[src/rtl/icache_responder.sv]
// ---------------------------------------------------------------------------
// icache_responder
//   Direct-mapped, one-word-per-block, read-only instruction cache sitting
//   between the fetch stage and the memory controller. A lookup hit answers
//   in the same cycle. A miss latches the word address, requests it from
//   memory, fills the frame, and returns to IDLE. The fetch then hits on the
//   retry.
//
// Ports
//   CLK, RST      clock; synchronous active-high reset
//   imemREN       fetch request from the datapath
//   imemaddr      fetch byte address (bits [1:0] ignored)
//   ihit          request served this cycle, imemload valid
//   imemload      instruction word (0 when not hitting)
//   iREN          memory read request (high while in MISS)
//   iaddr         word-aligned memory address of the outstanding fill
//   iwait         memory busy; low with iREN high means iload is valid
//   iload         memory read data
//   hit_count     saturating count of hits
//   miss_count    saturating count of misses started
// ---------------------------------------------------------------------------
module icache_responder #(
  parameter int NSETS = 16,
  parameter int IDX_W = 4,
  parameter int CNT_W = 32
) (
  input  logic             CLK,
  input  logic             RST,
  input  logic             imemREN,
  input  logic [31:0]      imemaddr,
  output logic             ihit,
  output logic [31:0]      imemload,
  output logic             iREN,
  output logic [31:0]      iaddr,
  input  logic             iwait,
  input  logic [31:0]      iload,
  output logic [CNT_W-1:0] hit_count,
  output logic [CNT_W-1:0] miss_count
);

  localparam int TAG_W = 32 - IDX_W - 2;

  localparam logic [0:0] IDLE = 1'b0;
  localparam logic [0:0] MISS = 1'b1;

  logic [0:0]       r_state;
  logic [29:0]      r_iaddr_word;   // only the word address is kept
  logic [CNT_W-1:0] r_hit_count;
  logic [CNT_W-1:0] r_miss_count;

  logic             r_valid [NSETS];
  logic [TAG_W-1:0] r_tag   [NSETS];
  logic [31:0]      r_data  [NSETS];

  logic [IDX_W-1:0] w_idx;
  logic [TAG_W-1:0] w_tag;
  logic [IDX_W-1:0] w_fill_idx;
  logic [TAG_W-1:0] w_fill_tag;
  logic             w_hit;
  logic             w_miss_start;
  logic             w_fill;
  logic             w_unused;

  assign w_idx      = imemaddr[IDX_W+1:2];
  assign w_tag      = imemaddr[31:IDX_W+2];
  assign w_fill_idx = r_iaddr_word[IDX_W-1:0];
  assign w_fill_tag = r_iaddr_word[29:IDX_W];

  // Byte offset plays no part in the lookup.
  assign w_unused = ^imemaddr[1:0];

  assign w_hit        = (r_state == IDLE) & imemREN & r_valid[w_idx] &
                        (r_tag[w_idx] == w_tag);
  assign w_miss_start = (r_state == IDLE) & imemREN & ~w_hit;
  // The fill is gated by reset so an abandoned transaction writes nothing.
  assign w_fill       = (r_state == MISS) & ~iwait & ~RST;

  // Reset forces the handshake outputs low without waiting for the edge.
  assign ihit       = w_hit & ~RST;
  assign imemload   = ihit ? r_data[w_idx] : 32'd0;
  assign iREN       = (r_state == MISS) & ~RST;
  assign iaddr      = {r_iaddr_word, 2'b00};
  assign hit_count  = r_hit_count;
  assign miss_count = r_miss_count;

  always_ff @(posedge CLK) begin
    if (RST) begin
      r_state      <= IDLE;
      r_iaddr_word <= '0;
      r_hit_count  <= '0;
      r_miss_count <= '0;
    end else begin
      case (r_state)
        IDLE: begin
          if (w_hit) begin
            if (r_hit_count != {CNT_W{1'b1}})
              r_hit_count <= r_hit_count + CNT_W'(1);
          end else if (w_miss_start) begin
            r_iaddr_word <= imemaddr[31:2];
            if (r_miss_count != {CNT_W{1'b1}})
              r_miss_count <= r_miss_count + CNT_W'(1);
            r_state <= MISS;
          end
        end
        MISS: begin
          if (!iwait)
            r_state <= IDLE;
        end
        default: r_state <= IDLE;
      endcase
    end
  end

  // One register set per frame; the fill always targets the latched address.
  generate
    for (genvar gi = 0; gi < NSETS; gi++) begin : g_frame
      always_ff @(posedge CLK) begin
        if (RST) begin
          r_valid[gi] <= 1'b0;
        end else if (w_fill && (w_fill_idx == IDX_W'(gi))) begin
          r_valid[gi] <= 1'b1;
          r_tag[gi]   <= w_fill_tag;
          r_data[gi]  <= iload;
        end
      end
    end
  endgenerate

endmodule
[config.mk]
export PLATFORM = asap7
export DESIGN_NAME = icache_responder
export DESIGN_NICKNAME = d
export VERILOG_FILES = /design/src/rtl/icache_responder.sv
export SDC_FILE = /design/constraint.sdc
export NUM_CORES = 1
export LEC_CHECK = 0
export ABC_CLOCK_PERIOD_IN_PS = 1260
export BUFFER_PORTS_ARGS = -buffer_cell BUFx3_ASAP7_75t_R
export CORE_MARGIN = 1.2
export CORE_UTILIZATION = 60
export CORNER = WC
export CTS_CLUSTER_DIAMETER = 30
export DETAILED_ROUTE_END_ITERATION = 10
export GPL_ROUTABILITY_DRIVEN = 0
export PLACE_DENSITY = 0.8
export REMOVE_ABC_BUFFERS = 1
export SLEW_MARGIN = 20
export SYNTH_ARGS = -nofsm -noshare
export SYNTH_HDL_FRONTEND = slang
export SYNTH_SLANG_ARGS = --single-unit
[constraint.sdc]
# times in ps, capacitances in fF
create_clock -name CLK -period 1260 [get_ports CLK]
set_input_delay 252 -clock CLK [delete_from_list [all_inputs] [get_ports CLK]]
set_output_delay 252 -clock CLK [all_outputs]
set_load 1 [all_outputs]
==> Implementation_results.wiki, run 1 <==
{| class="wikitable"
! Metric !! Value
|-
| Run status || finished clean
|-
| PD cells || between 2000 and 3000 nW/um2
|-
| Setup repair after global routing missed its margin || no
|-
| Prevailing post-synth register cell || DFFHQNx1_ASAP7_75t_R
|-
| Top Family by Delay on Critical Path || simple AND/OR/NAND/NOR gates
|-
| Max-cap violations || 0
|-
| Busiest metal layer after global routing || M2
|-
| Cell at the slowest stage of the critical path || AND2x2_ASAP7_75t_R
|-
| Vias per inst || 8.56
|-
| Number of endpoints with negative hold slack in the final report || 0
|-
| # resized after CTS || 0
|-
| Kind of launch point of the worst setup path || input pin
|-
| Boundary Pins || ~200
|-
| Post-synthesis sequential area ratio || 0.416
|-
| Hold wc startpoint || r_valid[1]$_DFFE_PP_
|-
| Final core area utilization || 0.625
|-
| Setup TNS after final layout || 0 ps
|-
| Reg-to-Reg Start || hit_count[1]$_SDFFE_PP0P_
|-
| Grt ovf || 0
|-
| Minimum hold slack || approximately 80 ps
|-
| Worst hold-check path type || reg -> reg
|-
| Crit path top cell by count || BUFx3_ASAP7_75t_R
|-
| Cts bufs inserted || 57
|-
| DP HPWL || between 10 and 15 mm
|-
| Slack of the worst reg-to-reg path || around 430 ps
|-
| Yosys warns || 1
|-
| Layout area overhead || 3.20%
|-
| Post-CTS Setup Bufs || 0
|-
| Final period demand of the worst path || approximately 1200 ps
|-
| Count of filler cells inserted in the layout || slightly below 6000
|-
| Starting utilization of the core area || 0.606
|-
| Cell breakdown of the critical path || BUFx12f, BUFx3, AND2x2, AO22x1, OR3x1, AO21x1, AND4x1, AND5x1, AND4x1, AND5x1, BUFx6f, BUFx3, OA21x2, BUFx3
|-
| Maximum fanout along the worst path || 30
|-
| DRC marker count from the first detailed-route iteration || ~1300
|-
| Die width || ~37 um
|-
| Maximum number of buffers from clock root to sink || 3
|-
| Residual antenna-violating net count after detailed routing || 0
|-
| Cells after Synth || approximately 6000
|-
| Final Slew Violations || 0
|-
| Buf+Inv Stages, Crit Path || 5
|-
| Die Outline Area || 1390 um2
|-
| Post-Synthesis Cell Area || about 730 um2
|-
| Fin cells || between 6000 and 7000
|-
| Area share of the leading cell type in the synthesized netlist || 0.416
|-
| R2R cell count || 11
|-
| Fin worst setup slack || 19.3 ps
|-
| Count of different cell masters after synthesis || 40
|-
| Final layout net count || 5780
|-
| Data arrival time of the worst path || about 1000 ps
|-
| Clock-pin slew on the worst setup and hold paths || 25 ps
|-
| Global Route M4 Usage || 0.0334
|-
| Inst Count DP || about 6000
|-
| M3 Usage GRT || 0.291
|-
| Most numerous cell in the Yosys netlist || DFFHQNx1_ASAP7_75t_R
|-
| Residual DRC || 0
|-
| Routed via count || between 50000 and 60000
|-
| Final setup violation count || 0
|-
| Detailed-router iteration count before antenna repair || 5
|-
| Worst voltage drop across the vdd grid || around 1400 uV
|-
| Placed cell areas || about 720 um2
|-
| CTS H-Tree Depth || 2
|-
| GR M2 Demand/Resource || 0.341
|-
| Pre-CTS worst setup slack || just under 40 ps
|-
| Maximum number of pins on one net before global-route repair || about 110
|-
| WL final || about 17 mm
|-
| Height of the die || between 30 and 40 um
|-
| Number of stages on the worst hold path || 1
|-
| Finished Cell Area || between 700 and 800 um2
|-
| Final routed wire length divided by cell count || 2.79 um
|-
| Number of sinks handled by clock tree synthesis || between 1000 and 1500
|-
| Buffer cell driving the clock tree root || BUFx8_ASAP7_75t_R
|-
| Slew margin rel. || 0.189
|-
| Highest clock rate || 806 MHz
|-
| Global-route wire length before repair || 25.3 mm
|-
| Terminus of the critical flop-to-flop path || hit_count[5]$_SDFFE_PP0P_
|-
| Kind of critical path || in -> out
|-
| Clock network latency to the later pin of the worst-skew pair || approximately 160 ps
|-
| Required @ worst endpoint || just over 1000 ps
|-
| Crit share post-route || 0.985
|-
| Pwr Total || slightly below 2 mW
|-
| GRT Resource Usage Total || 0.141
|-
| Area of the core || roughly 1200 um2
|-
| Buffers added on ports || a little under 200
|-
| Static leakage power || about 9300 nW
|-
| FFs w/ async S/R, synth || 0
|-
| Type of destination of the critical path || output port
|-
| Library cell with the largest summed area after synthesis || DFFHQNx1_ASAP7_75t_R
|-
| Diode insertion count for antenna repair || 0
|-
| Layout cell share with drive strength beyond 1 || 0.288
|-
| Crit-path max cell delay || between 70 and 80 ps
|-
| Final setup skew || just over 20 ps
|-
| Worst min-delay path endpoint || r_valid[1]$_DFFE_PP_
|-
| Avg Cell Area, Syn || between 0.1 and 0.15 um2
|-
| Std-Cell Rows || around 130
|-
| Post-synthesis register bit count || a little over 1000
|-
| Number of global-route vias before repair || approximately 45000
|-
| Commonest cells in the netlist || DFFHQNx1_ASAP7_75t_R (1039), AO21x1_ASAP7_75t_R (829), NAND2x1_ASAP7_75t_R (680)
|-
| Leading post-synthesis cells by cell area || DFFHQNx1_ASAP7_75t_R (42%), AO21x1_ASAP7_75t_R (10%), NAND2x1_ASAP7_75t_R (8.2%), OA211x2_ASAP7_75t_R (7.5%), OA21x2_ASAP7_75t_R (6.6%)
|-
| Clock tree from TritonCTS || built
|-
| Slew of the pin with the lowest slew margin || about 260 ps
|-
| CTS Hold Buffers Added || 0
|}
-- registers in the layout, indices dropped and copies added (netlist names) --
signal and flops:
r_iaddr_word 30, r_state 1, r_valid 16, r_tag 416
miss_count 32, hit_count 32, r_data 512
-- worst max path at each step --
| stage | startpoint | cells after the start | to |
|---|---|---|---|
| floorplan | imemaddr[3] | 10 | imemload[0] |
| global route | imemaddr[3] | 15 | imemload[12] |
| detailed placement | imemaddr[3] | 15 | imemload[12] |
| CTS | imemaddr[2] | 15 | imemload[12] |
| finish | imemaddr[4] | 14 | imemload[12] |
| global placement | imemaddr[3] | 15 | imemload[12] |
-- cell families after synthesis --
family	after synthesis	synth area share
flip-flops	1039	0.416
AND/OR/NAND/NOR	1802	0.222
AO/OA/AOI/OAI	1900	0.266
buffers and inverters	1132	0.0938
XOR/XNOR	8	0.00176
other	1	0.0000600
-- layout by cell type, fill, tap and decap left out, drive strengths merged, types with 172 or more instances in the layout --
cell / instances
AND2: 172
AND3: 180
AO21: 829
BUF: 433
DFFHQN: 1039
INV: 572
NAND2: 680
NOR2: 366
OA21: 472
OA211: 471
OR3: 218
-- power breakdown --
group / switching [mW] / internal (mW)
clock: 0.271 / 0.305
sequential: 0.0517 / 0.938
combinational: 0.166 / 0.201
-- final cells by class --
class / count / area (um2) / area share
clock buffers: 96 / 23.3 / 0.0309
clock inverters: 10 / 1.69 / 0.00225
inverters: 565 / 24.9 / 0.0332
multi-input cells: 3710 / 357 / 0.475
flip-flops and latches: 1039 / 303 / 0.403
well taps: 321 / 9.36 / 0.0125
tie cells: 2 / 0.0875 / 0.000116
repair buffers: 337 / 32.3 / 0.0430
-- routing by layer --
metal  wire, um  up-vias  part of all wire
M1            -    19343                 -
M4         2480      269              0.15
M2         5940    28530              0.35
M7            0        -                 0
M3         8200     3876              0.48
M6            5        0           0.00029
M5          350        4             0.021
No activity file was read; power rests on OpenSTA's default activity.
==> run 2, diff against run 1 <==
--- a/config.mk
+++ b/config.mk
@@ -7,6 +7,7 @@
 export LEC_CHECK = 0
 export ABC_CLOCK_PERIOD_IN_PS = 1260
 export BUFFER_PORTS_ARGS = -buffer_cell BUFx3_ASAP7_75t_R
+export CORE_ASPECT_RATIO = 0.5
 export CORE_MARGIN = 1.2
 export CORE_UTILIZATION = 60
 export CORNER = WC
==> constraint.sdc (replaced) <==
# times in ps, capacitances in fF
create_clock -name CLK -period 1260 [get_ports CLK]
set_input_delay 252 -clock CLK [delete_from_list [all_inputs] [get_ports CLK]]
set_output_delay 252 -clock CLK [all_outputs]
set_load 10 [all_outputs]
==> run 2 against run 1 <==
  * Global-route usage up 0.11 points
  * Clock skew shrank 4.0 ps
  * Largest power group unchanged
  * Power grew 5.1%
  * Final area increased by 0.75%
  * The flow now finishes with violations (negative setup slack)
==> Implementation_results.wiki, run 2 (synthesis results as in run 1) <==
{| class="wikitable"
! Metric !! Value
|-
| Layout cell share with drive strength beyond 1 || 0.292
|-
| Maximum number of pins on one net before global-route repair || 75
|-
| Crit share post-route || 1.02
|-
| Cell breakdown of the critical path || BUFx12, BUFx12f, NAND2x1, OA211x2, OA33x2, NAND2x1, OR2x2, AND4x1, AND5x1, AND4x1, AND5x2, BUFx10, OA21x2, BUFx3
|-
| CTS Hold Buffers Added || 0
|-
| Pint || approximately 1.5 mW
|-
| Required @ worst endpoint || a little over 1000 ps
|-
| Global-route wire length before repair || 25.7 mm
|-
| Switching power || between 0.4 and 0.5 mW
|-
| Residual antenna-violating net count after detailed routing || 0
|-
| Final layout net count || 5812
|-
| Vias per inst || between 8 and 9
|-
| Worst voltage drop across the vdd grid || between 1500 and 2000 uV
|-
| Clock-pin slew on the worst setup and hold paths || approximately 26 ps
|-
| Crit-path max cell delay || approximately 75 ps
|-
| PD cells || between 2000 and 3000 nW/um2
|-
| Grt ovf || 0
|-
| Clock network latency to the later pin of the worst-skew pair || ~130 ps
|-
| DRC marker count from the first detailed-route iteration || around 1400
|-
| Setup TNS after final layout || -399 ps
|-
| Fin worst setup slack || -19.3 ps
|-
| Buffers added on ports || approximately 190
|-
| Std-Cell Rows || 90
|-
| Final routed wire length divided by cell count || 2.85 um
|-
| Residual DRC || 0
|-
| Routed via count || approximately 52000
|-
| Height of the die || around 27 um
|-
| Layout area overhead || 3.97%
|-
| Combinational group share of total power || 0.189
|-
| Final period demand of the worst path || roughly 1300 ps
|-
| Run status || finished, violations left
|-
| Commonest non-fill, non-tap cell in the layout || DFFHQNx1_ASAP7_75t_R
|-
| Number of global-route vias before repair || 46717
|-
| Minimum hold slack || 78.0 ps
|-
| Final setup violation count || 33
|-
| Cts bufs inserted || 50
|-
| Highest metal layer used by the detailed router || M5
|-
| GRT Resource Usage Total || 0.142
|-
| Largest register FFs || roughly 500
|-
| Final core area utilization || 0.634
|-
| Kind of launch point of the worst setup path || input pin
|-
| DP HPWL || about 10 mm
|-
| M4 wire len || 2.49 mm
|-
| Cell at the slowest stage of the critical path || AND5x2_ASAP7_75t_R
|-
| Number of sinks handled by clock tree synthesis || roughly 1000
|-
| Boundary Pins || 198
|-
| Slew margin rel. || 0.204
|-
| Largest registers || r_data (512), r_tag (416)
|-
| Die Outline Area || 1400 um2
|-
| Top Family by Delay on Critical Path || simple AND/OR/NAND/NOR gates
|-
| Worst hold-check path type || reg -> reg
|-
| Kind of critical path || in -> out
|-
| Failing checks || negative setup slack
|-
| Clock power share || 0.325
|-
| Most frequent cells in the layout || DFFHQNx1_ASAP7_75t_R (1039), AO21x1_ASAP7_75t_R (829), NAND2x1_ASAP7_75t_R (680)
|-
| Fraction of power spent switching nets || 0.244
|-
| Final setup skew || approximately 17 ps
|-
| M3 WL post-DR || approximately 8.5 mm
|-
| Slew of the pin with the lowest slew margin || 255 ps
|-
| Highest clock rate || just under 800 MHz
|-
| Maximum number of buffers from clock root to sink || 3
|-
| Clock tree from TritonCTS || built
|-
| Die width || a little over 50 um
|-
| WL final || 17.2 mm
|-
| Power share of the sequential group || 0.487
|-
| Diode insertion count for antenna repair || 0
|-
| Type of destination of the critical path || output port
|-
| Detailed-router iteration count before antenna repair || 4
|-
| Max-cap violations || 0
|-
| Starting utilization of the core area || 0.609
|-
| Data arrival time of the worst path || ~1000 ps
|-
| Buffer cell driving the clock tree root || BUFx16f_ASAP7_75t_R
|-
| CTS H-Tree Depth || 2
|-
| Number of endpoints with negative hold slack in the final report || 0
|-
| Static leakage power || between 9000 and 10000 nW
|-
| Buf+Inv Stages, Crit Path || 4
|-
| Final Slew Violations || 0
|-
| Area of the core || around 1200 um2
|-
| Largest reg by FF count || r_data
|-
| Maximum fanout along the worst path || 33
|-
| Length of routed wiring on M2 || 5.84 mm
|-
| Pre-CTS worst setup slack || 18.1 ps
|}
## run 2: cell count changes in the layout (fill, tap and decap cells not counted), sizes merged
cell  before  now
INV      572  575
BUF      433  457
## run 2: area by class of cell
class	instances	area, um2
clock buffer	81	27.8
clock inverter	13	2.00
fill	5861	438
inverter	565	25.0
multi-input combinational	3710	357
sequential	1039	303
tap	226	6.59
tie	2	0.0875
timing repair buffer	376	35.6
## run 2: metrics by stage
step | area [um2] | total power, mW | std cells
finish | 757 | 2.04 | 6012
global route | 757 | 2.08 | 6012
CTS | 756 | 2.03 | 6007
detailed placement | 726 | 1.40 | 5913
global placement | 725 | 1.39 | 5907
floorplan | 685 | 1.32 | 5316
## run 2: routing by layer
layer / GRT usage / up-vias
M7: 0 / -
M6: 0 / 0
M5: 0.0194 / 0
M4: 0.0290 / 315
M3: 0.301 / 3982
M2: 0.340 / 28704
M1: - / 19402
## run 2: worst paths after layout
path	start	endpoint	slack, ps	cells past startpoint
max	imemaddr[2]	imemload[30]	-19	14
min	r_valid[10]$_DFFE_PP_	r_valid[10]$_DFFE_PP_	78	1
max reg2reg	hit_count[1]$_SDFFE_PP0P_	hit_count[8]$_SDFFE_PP0P_	433	11
min reg2reg	r_valid[10]$_DFFE_PP_	r_valid[10]$_DFFE_PP_	78	1
## run 2: timing repair
action / 4_1_cts / 5_1_grt
setup buffers: 0 / 1
setup endpoints to repair: 0 / 32
resized for setup: 0 / 19
## run 2: power by group through the flow
stage	registers, mW	logic [mW]	clock network (mW)
after global placement	1.02	0.371	0
after global routing	0.998	0.401	0.684
after floorplan	1.01	0.308	0
final	0.993	0.385	0.663
after CTS	0.994	0.381	0.661
after detailed placement	1.02	0.378	0
==> run 3, diff against run 2 <==
--- a/config.mk
+++ b/config.mk
@@ -6,15 +6,17 @@
 export NUM_CORES = 1
 export LEC_CHECK = 0
 export ABC_CLOCK_PERIOD_IN_PS = 1260
-export BUFFER_PORTS_ARGS = -buffer_cell BUFx3_ASAP7_75t_R
+export CELL_PAD_IN_SITES_DETAIL_PLACEMENT = 1
+export CELL_PAD_IN_SITES_GLOBAL_PLACEMENT = 2
 export CORE_ASPECT_RATIO = 0.5
 export CORE_MARGIN = 1.2
-export CORE_UTILIZATION = 60
+export CORE_UTILIZATION = 42
 export CORNER = WC
 export CTS_CLUSTER_DIAMETER = 30
 export DETAILED_ROUTE_END_ITERATION = 10
+export DONT_BUFFER_PORTS = 1
 export GPL_ROUTABILITY_DRIVEN = 0
-export PLACE_DENSITY = 0.8
+export PLACE_DENSITY_LB_ADDON = 0.1
 export REMOVE_ABC_BUFFERS = 1
 export SLEW_MARGIN = 20
 export SYNTH_ARGS = -nofsm -noshare
==> run 3 against run 2 <==
  * Global-route usage down 1.9 points
  * Sequential share of layout area about the same
  * Highest routed layer unchanged
  * Critical endpoint is now imemload[8]
  * Maximum frequency down 0.75%
  * Critical path type unchanged
  * Via count increased by 0.98%
  * Hold slack gained 0.50 ps
  * Die area up 40%
  * The run ends with max-slew violations, negative setup slack unresolved
==> Implementation_results.wiki, run 3 (synthesis results as in run 1) <==
{| class="wikitable"
! Metric !! Value
|-
| Buffer cell driving the clock tree root || BUFx16f_ASAP7_75t_R
|-
| Cts bufs inserted || 54
|-
| Cell breakdown of the critical path || BUFx24, OA211x2, OR3x1, AOI211x1, OR4x1, AND5x1, AND5x1, AND5x2, BUFx6f, BUFx12f, OA21x2
|-
| Largest registers || r_data (512), r_tag (416)
|-
| Die Outline Area || between 1500 and 2000 um2
|-
| Reg-to-Reg Start || hit_count[1]$_SDFFE_PP0P_
|-
| Diode insertion count for antenna repair || 0
|-
| Std-Cell Rows || around 110
|-
| Starting utilization of the core area || 0.425
|-
| Crit share post-route || 1.02
|-
| Height of the die || around 32 um
|-
| Area of the core || approximately 1700 um2
|-
| Failing checks || max-slew violations, negative setup slack
|-
| Maximum number of pins on one net before global-route repair || 151
|-
| Number of global-route vias before repair || about 48000
|-
| Final setup violation count || 33
|-
| Worst voltage drop across the vdd grid || ~1400 uV
|-
| Commonest non-fill, non-tap cell in the layout || DFFHQNx1_ASAP7_75t_R
|-
| Final Slew Violations || 23
|-
| Buf+Inv Stages, Crit Path || 3
|-
| Layout cell share with drive strength beyond 1 || 0.280
|-
| Slack of the worst reg-to-reg path || about 400 ps
|-
| Run status || finished, violations left
|-
| Pwr Total || 2.06 mW
|-
| Kind of critical path || in -> out
|-
| Clock-pin slew on the worst setup and hold paths || approximately 22 ps
|-
| Hold wc startpoint || r_valid[2]$_DFFE_PP_
|-
| Largest register FFs || ~510
|-
| R2R cell count || 11
|-
| Required @ worst endpoint || around 1000 ps
|-
| Global-route wire length before repair || 29.6 mm
|-
| Top Family by Delay on Critical Path || simple AND/OR/NAND/NOR gates
|-
| Max-cap violations || 0
|-
| Residual antenna-violating net count after detailed routing || 0
|-
| CTS H-Tree Depth || 2
|-
| DP HPWL || roughly 12 mm
|-
| Maximum fanout along the worst path || between 100 and 150
|-
| Die width || 61.3 um
|-
| Grt ovf || 0
|-
| Type of destination of the critical path || output port
|-
| Clock tree from TritonCTS || built
|-
| Final period demand of the worst path || about 1300 ps
|-
| CTS Hold Buffers Added || 0
|-
| Final core area utilization || 0.442
|-
| Buffers added on ports || 0
|-
| Boundary Pins || 198
|-
| Number of endpoints with negative hold slack in the final report || 0
|-
| Most frequent cells in the layout || DFFHQNx1_ASAP7_75t_R (1039), AO21x1_ASAP7_75t_R (829), NAND2x1_ASAP7_75t_R (671)
|-
| GRT Resource Usage Total || 0.123
|-
| Final layout net count || approximately 5700
|-
| Crit-path max cell delay || roughly 140 ps
|-
| WL final || between 20 and 25 mm
|-
| Maximum number of buffers from clock root to sink || 3
|-
| Count of filler cells inserted in the layout || around 11000
|-
| PD cells || around 2700 nW/um2
|-
| Worst hold-check path type || reg -> reg
|-
| Vias per inst || ~8.9
|-
| Residual DRC || 0
|-
| Routed via count || 52916
|-
| Slew margin rel. || -0.116
|-
| Highest clock rate || approximately 780 MHz
|-
| Cell at the slowest stage of the critical path || OA211x2_ASAP7_75t_R
|-
| Final setup skew || 19.6 ps
|-
| Number of stages on the worst hold path || 1
|-
| Detailed-router iteration count before antenna repair || 6
|-
| Static leakage power || between 9000 and 10000 nW
|-
| Clock network latency to the later pin of the worst-skew pair || roughly 140 ps
|-
| Slew of the pin with the lowest slew margin || 357 ps
|-
| Register cell area after layout || 303 um2
|-
| Final routed wire length divided by cell count || approximately 3.5 um
|-
| Crit path top cell by count || AND5x1_ASAP7_75t_R
|-
| Number of sinks handled by clock tree synthesis || around 1000
|-
| Data arrival time of the worst path || between 1000 and 1500 ps
|-
| Logic depth of the worst path, buffers included || 11
|-
| DRC marker count from the first detailed-route iteration || a little over 1000
|-
| Worst min-delay path endpoint || r_valid[2]$_DFFE_PP_
|-
| Fin worst setup slack || -28.9 ps
|-
| Layout area overhead || 4.09%
|-
| Area of the multi-input gates || about 360 um2
|-
| Kind of launch point of the worst setup path || input pin
|-
| Largest reg by FF count || r_data
|-
| Setup repair after global routing missed its margin || yes
|-
| Terminus of the critical flop-to-flop path || hit_count[10]$_SDFFE_PP0P_
|}
==> run 3: area by class of cell <==
class	count	area share
Tap cell	326	0.0125
Inverter	565	0.0337
Sequential cell	1039	0.400
Clock buffer	93	0.0386
Tie cell	2	0.000115
Clock inverter	5	0.000577
Multi-Input combinational cell	3710	0.472
Timing Repair Buffer	239	0.0427
==> run 3: stage by stage <==
stage / setup slack (ps) / TNS, ps / std cells / hold WS, ps / cell area, um2
2_1_floorplan: -315 / -56175 / 5316 / 74.3 / 685
3_3_place_gp: -117 / -3553 / 5822 / 78.0 / 713
3_5_place_dp: -127 / -3849 / 5827 / 78.6 / 714
4_1_cts: 9.16 / 0 / 5947 / 79.1 / 751
5_1_grt: -64.6 / -1958 / 5979 / 81.2 / 758
6_report: -28.9 / -858 / 5979 / 78.4 / 758
==> run 3: worst reg2reg max path: stages (launching register included) <==
cell	delay (ps)
DFFHQNx1_ASAP7_75t_R	109
OR5x1_ASAP7_75t_R	100
OR5x1_ASAP7_75t_R	92
OR4x1_ASAP7_75t_R	69
OR4x1_ASAP7_75t_R	77
OR3x1_ASAP7_75t_R	59
OR2x2_ASAP7_75t_R	50
NOR3x1_ASAP7_75t_R	46
BUFx2_ASAP7_75t_R	95
NOR3x1_ASAP7_75t_R	62
NAND2x1_ASAP7_75t_R	25
AND3x1_ASAP7_75t_R	38
==> run 3: where the power goes <==
| group | internal (mW) | total, mW | leakage (nW) | switching, mW |
|---|---|---|---|---|
| clock | 0.403 | 0.678 | 648 | 0.274 |
| sequential | 0.938 | 0.993 | 3130 | 0.0518 |
| combinational | 0.208 | 0.385 | 5610 | 0.171 |
==> run 3: worst max path at each step <==
stage                     start           end
floorplan           imemaddr[3]   imemload[0]
global placement    imemaddr[2]   imemload[8]
detailed placement  imemaddr[2]   imemload[8]
CTS                 imemaddr[2]  imemload[16]
global route        imemaddr[3]   imemload[8]
finish              imemaddr[3]   imemload[8]
==> run 3: metal layers <==
layer	GRT usage	wire [um]	up-vias
M7	0	0	-
M6	0	0	0
M5	0.0141	369	0
M4	0.0205	1570	274
M3	0.257	10000	2558
M2	0.303	8900	30948
M1	-	-	19136
==> run 3: what timing repair did <==
action                     CTS  global route
resized for setup           13            48
setup endpoints to repair   33            33
setup buffers                1            14
gates cloned                21             7
pin swaps                    1            24
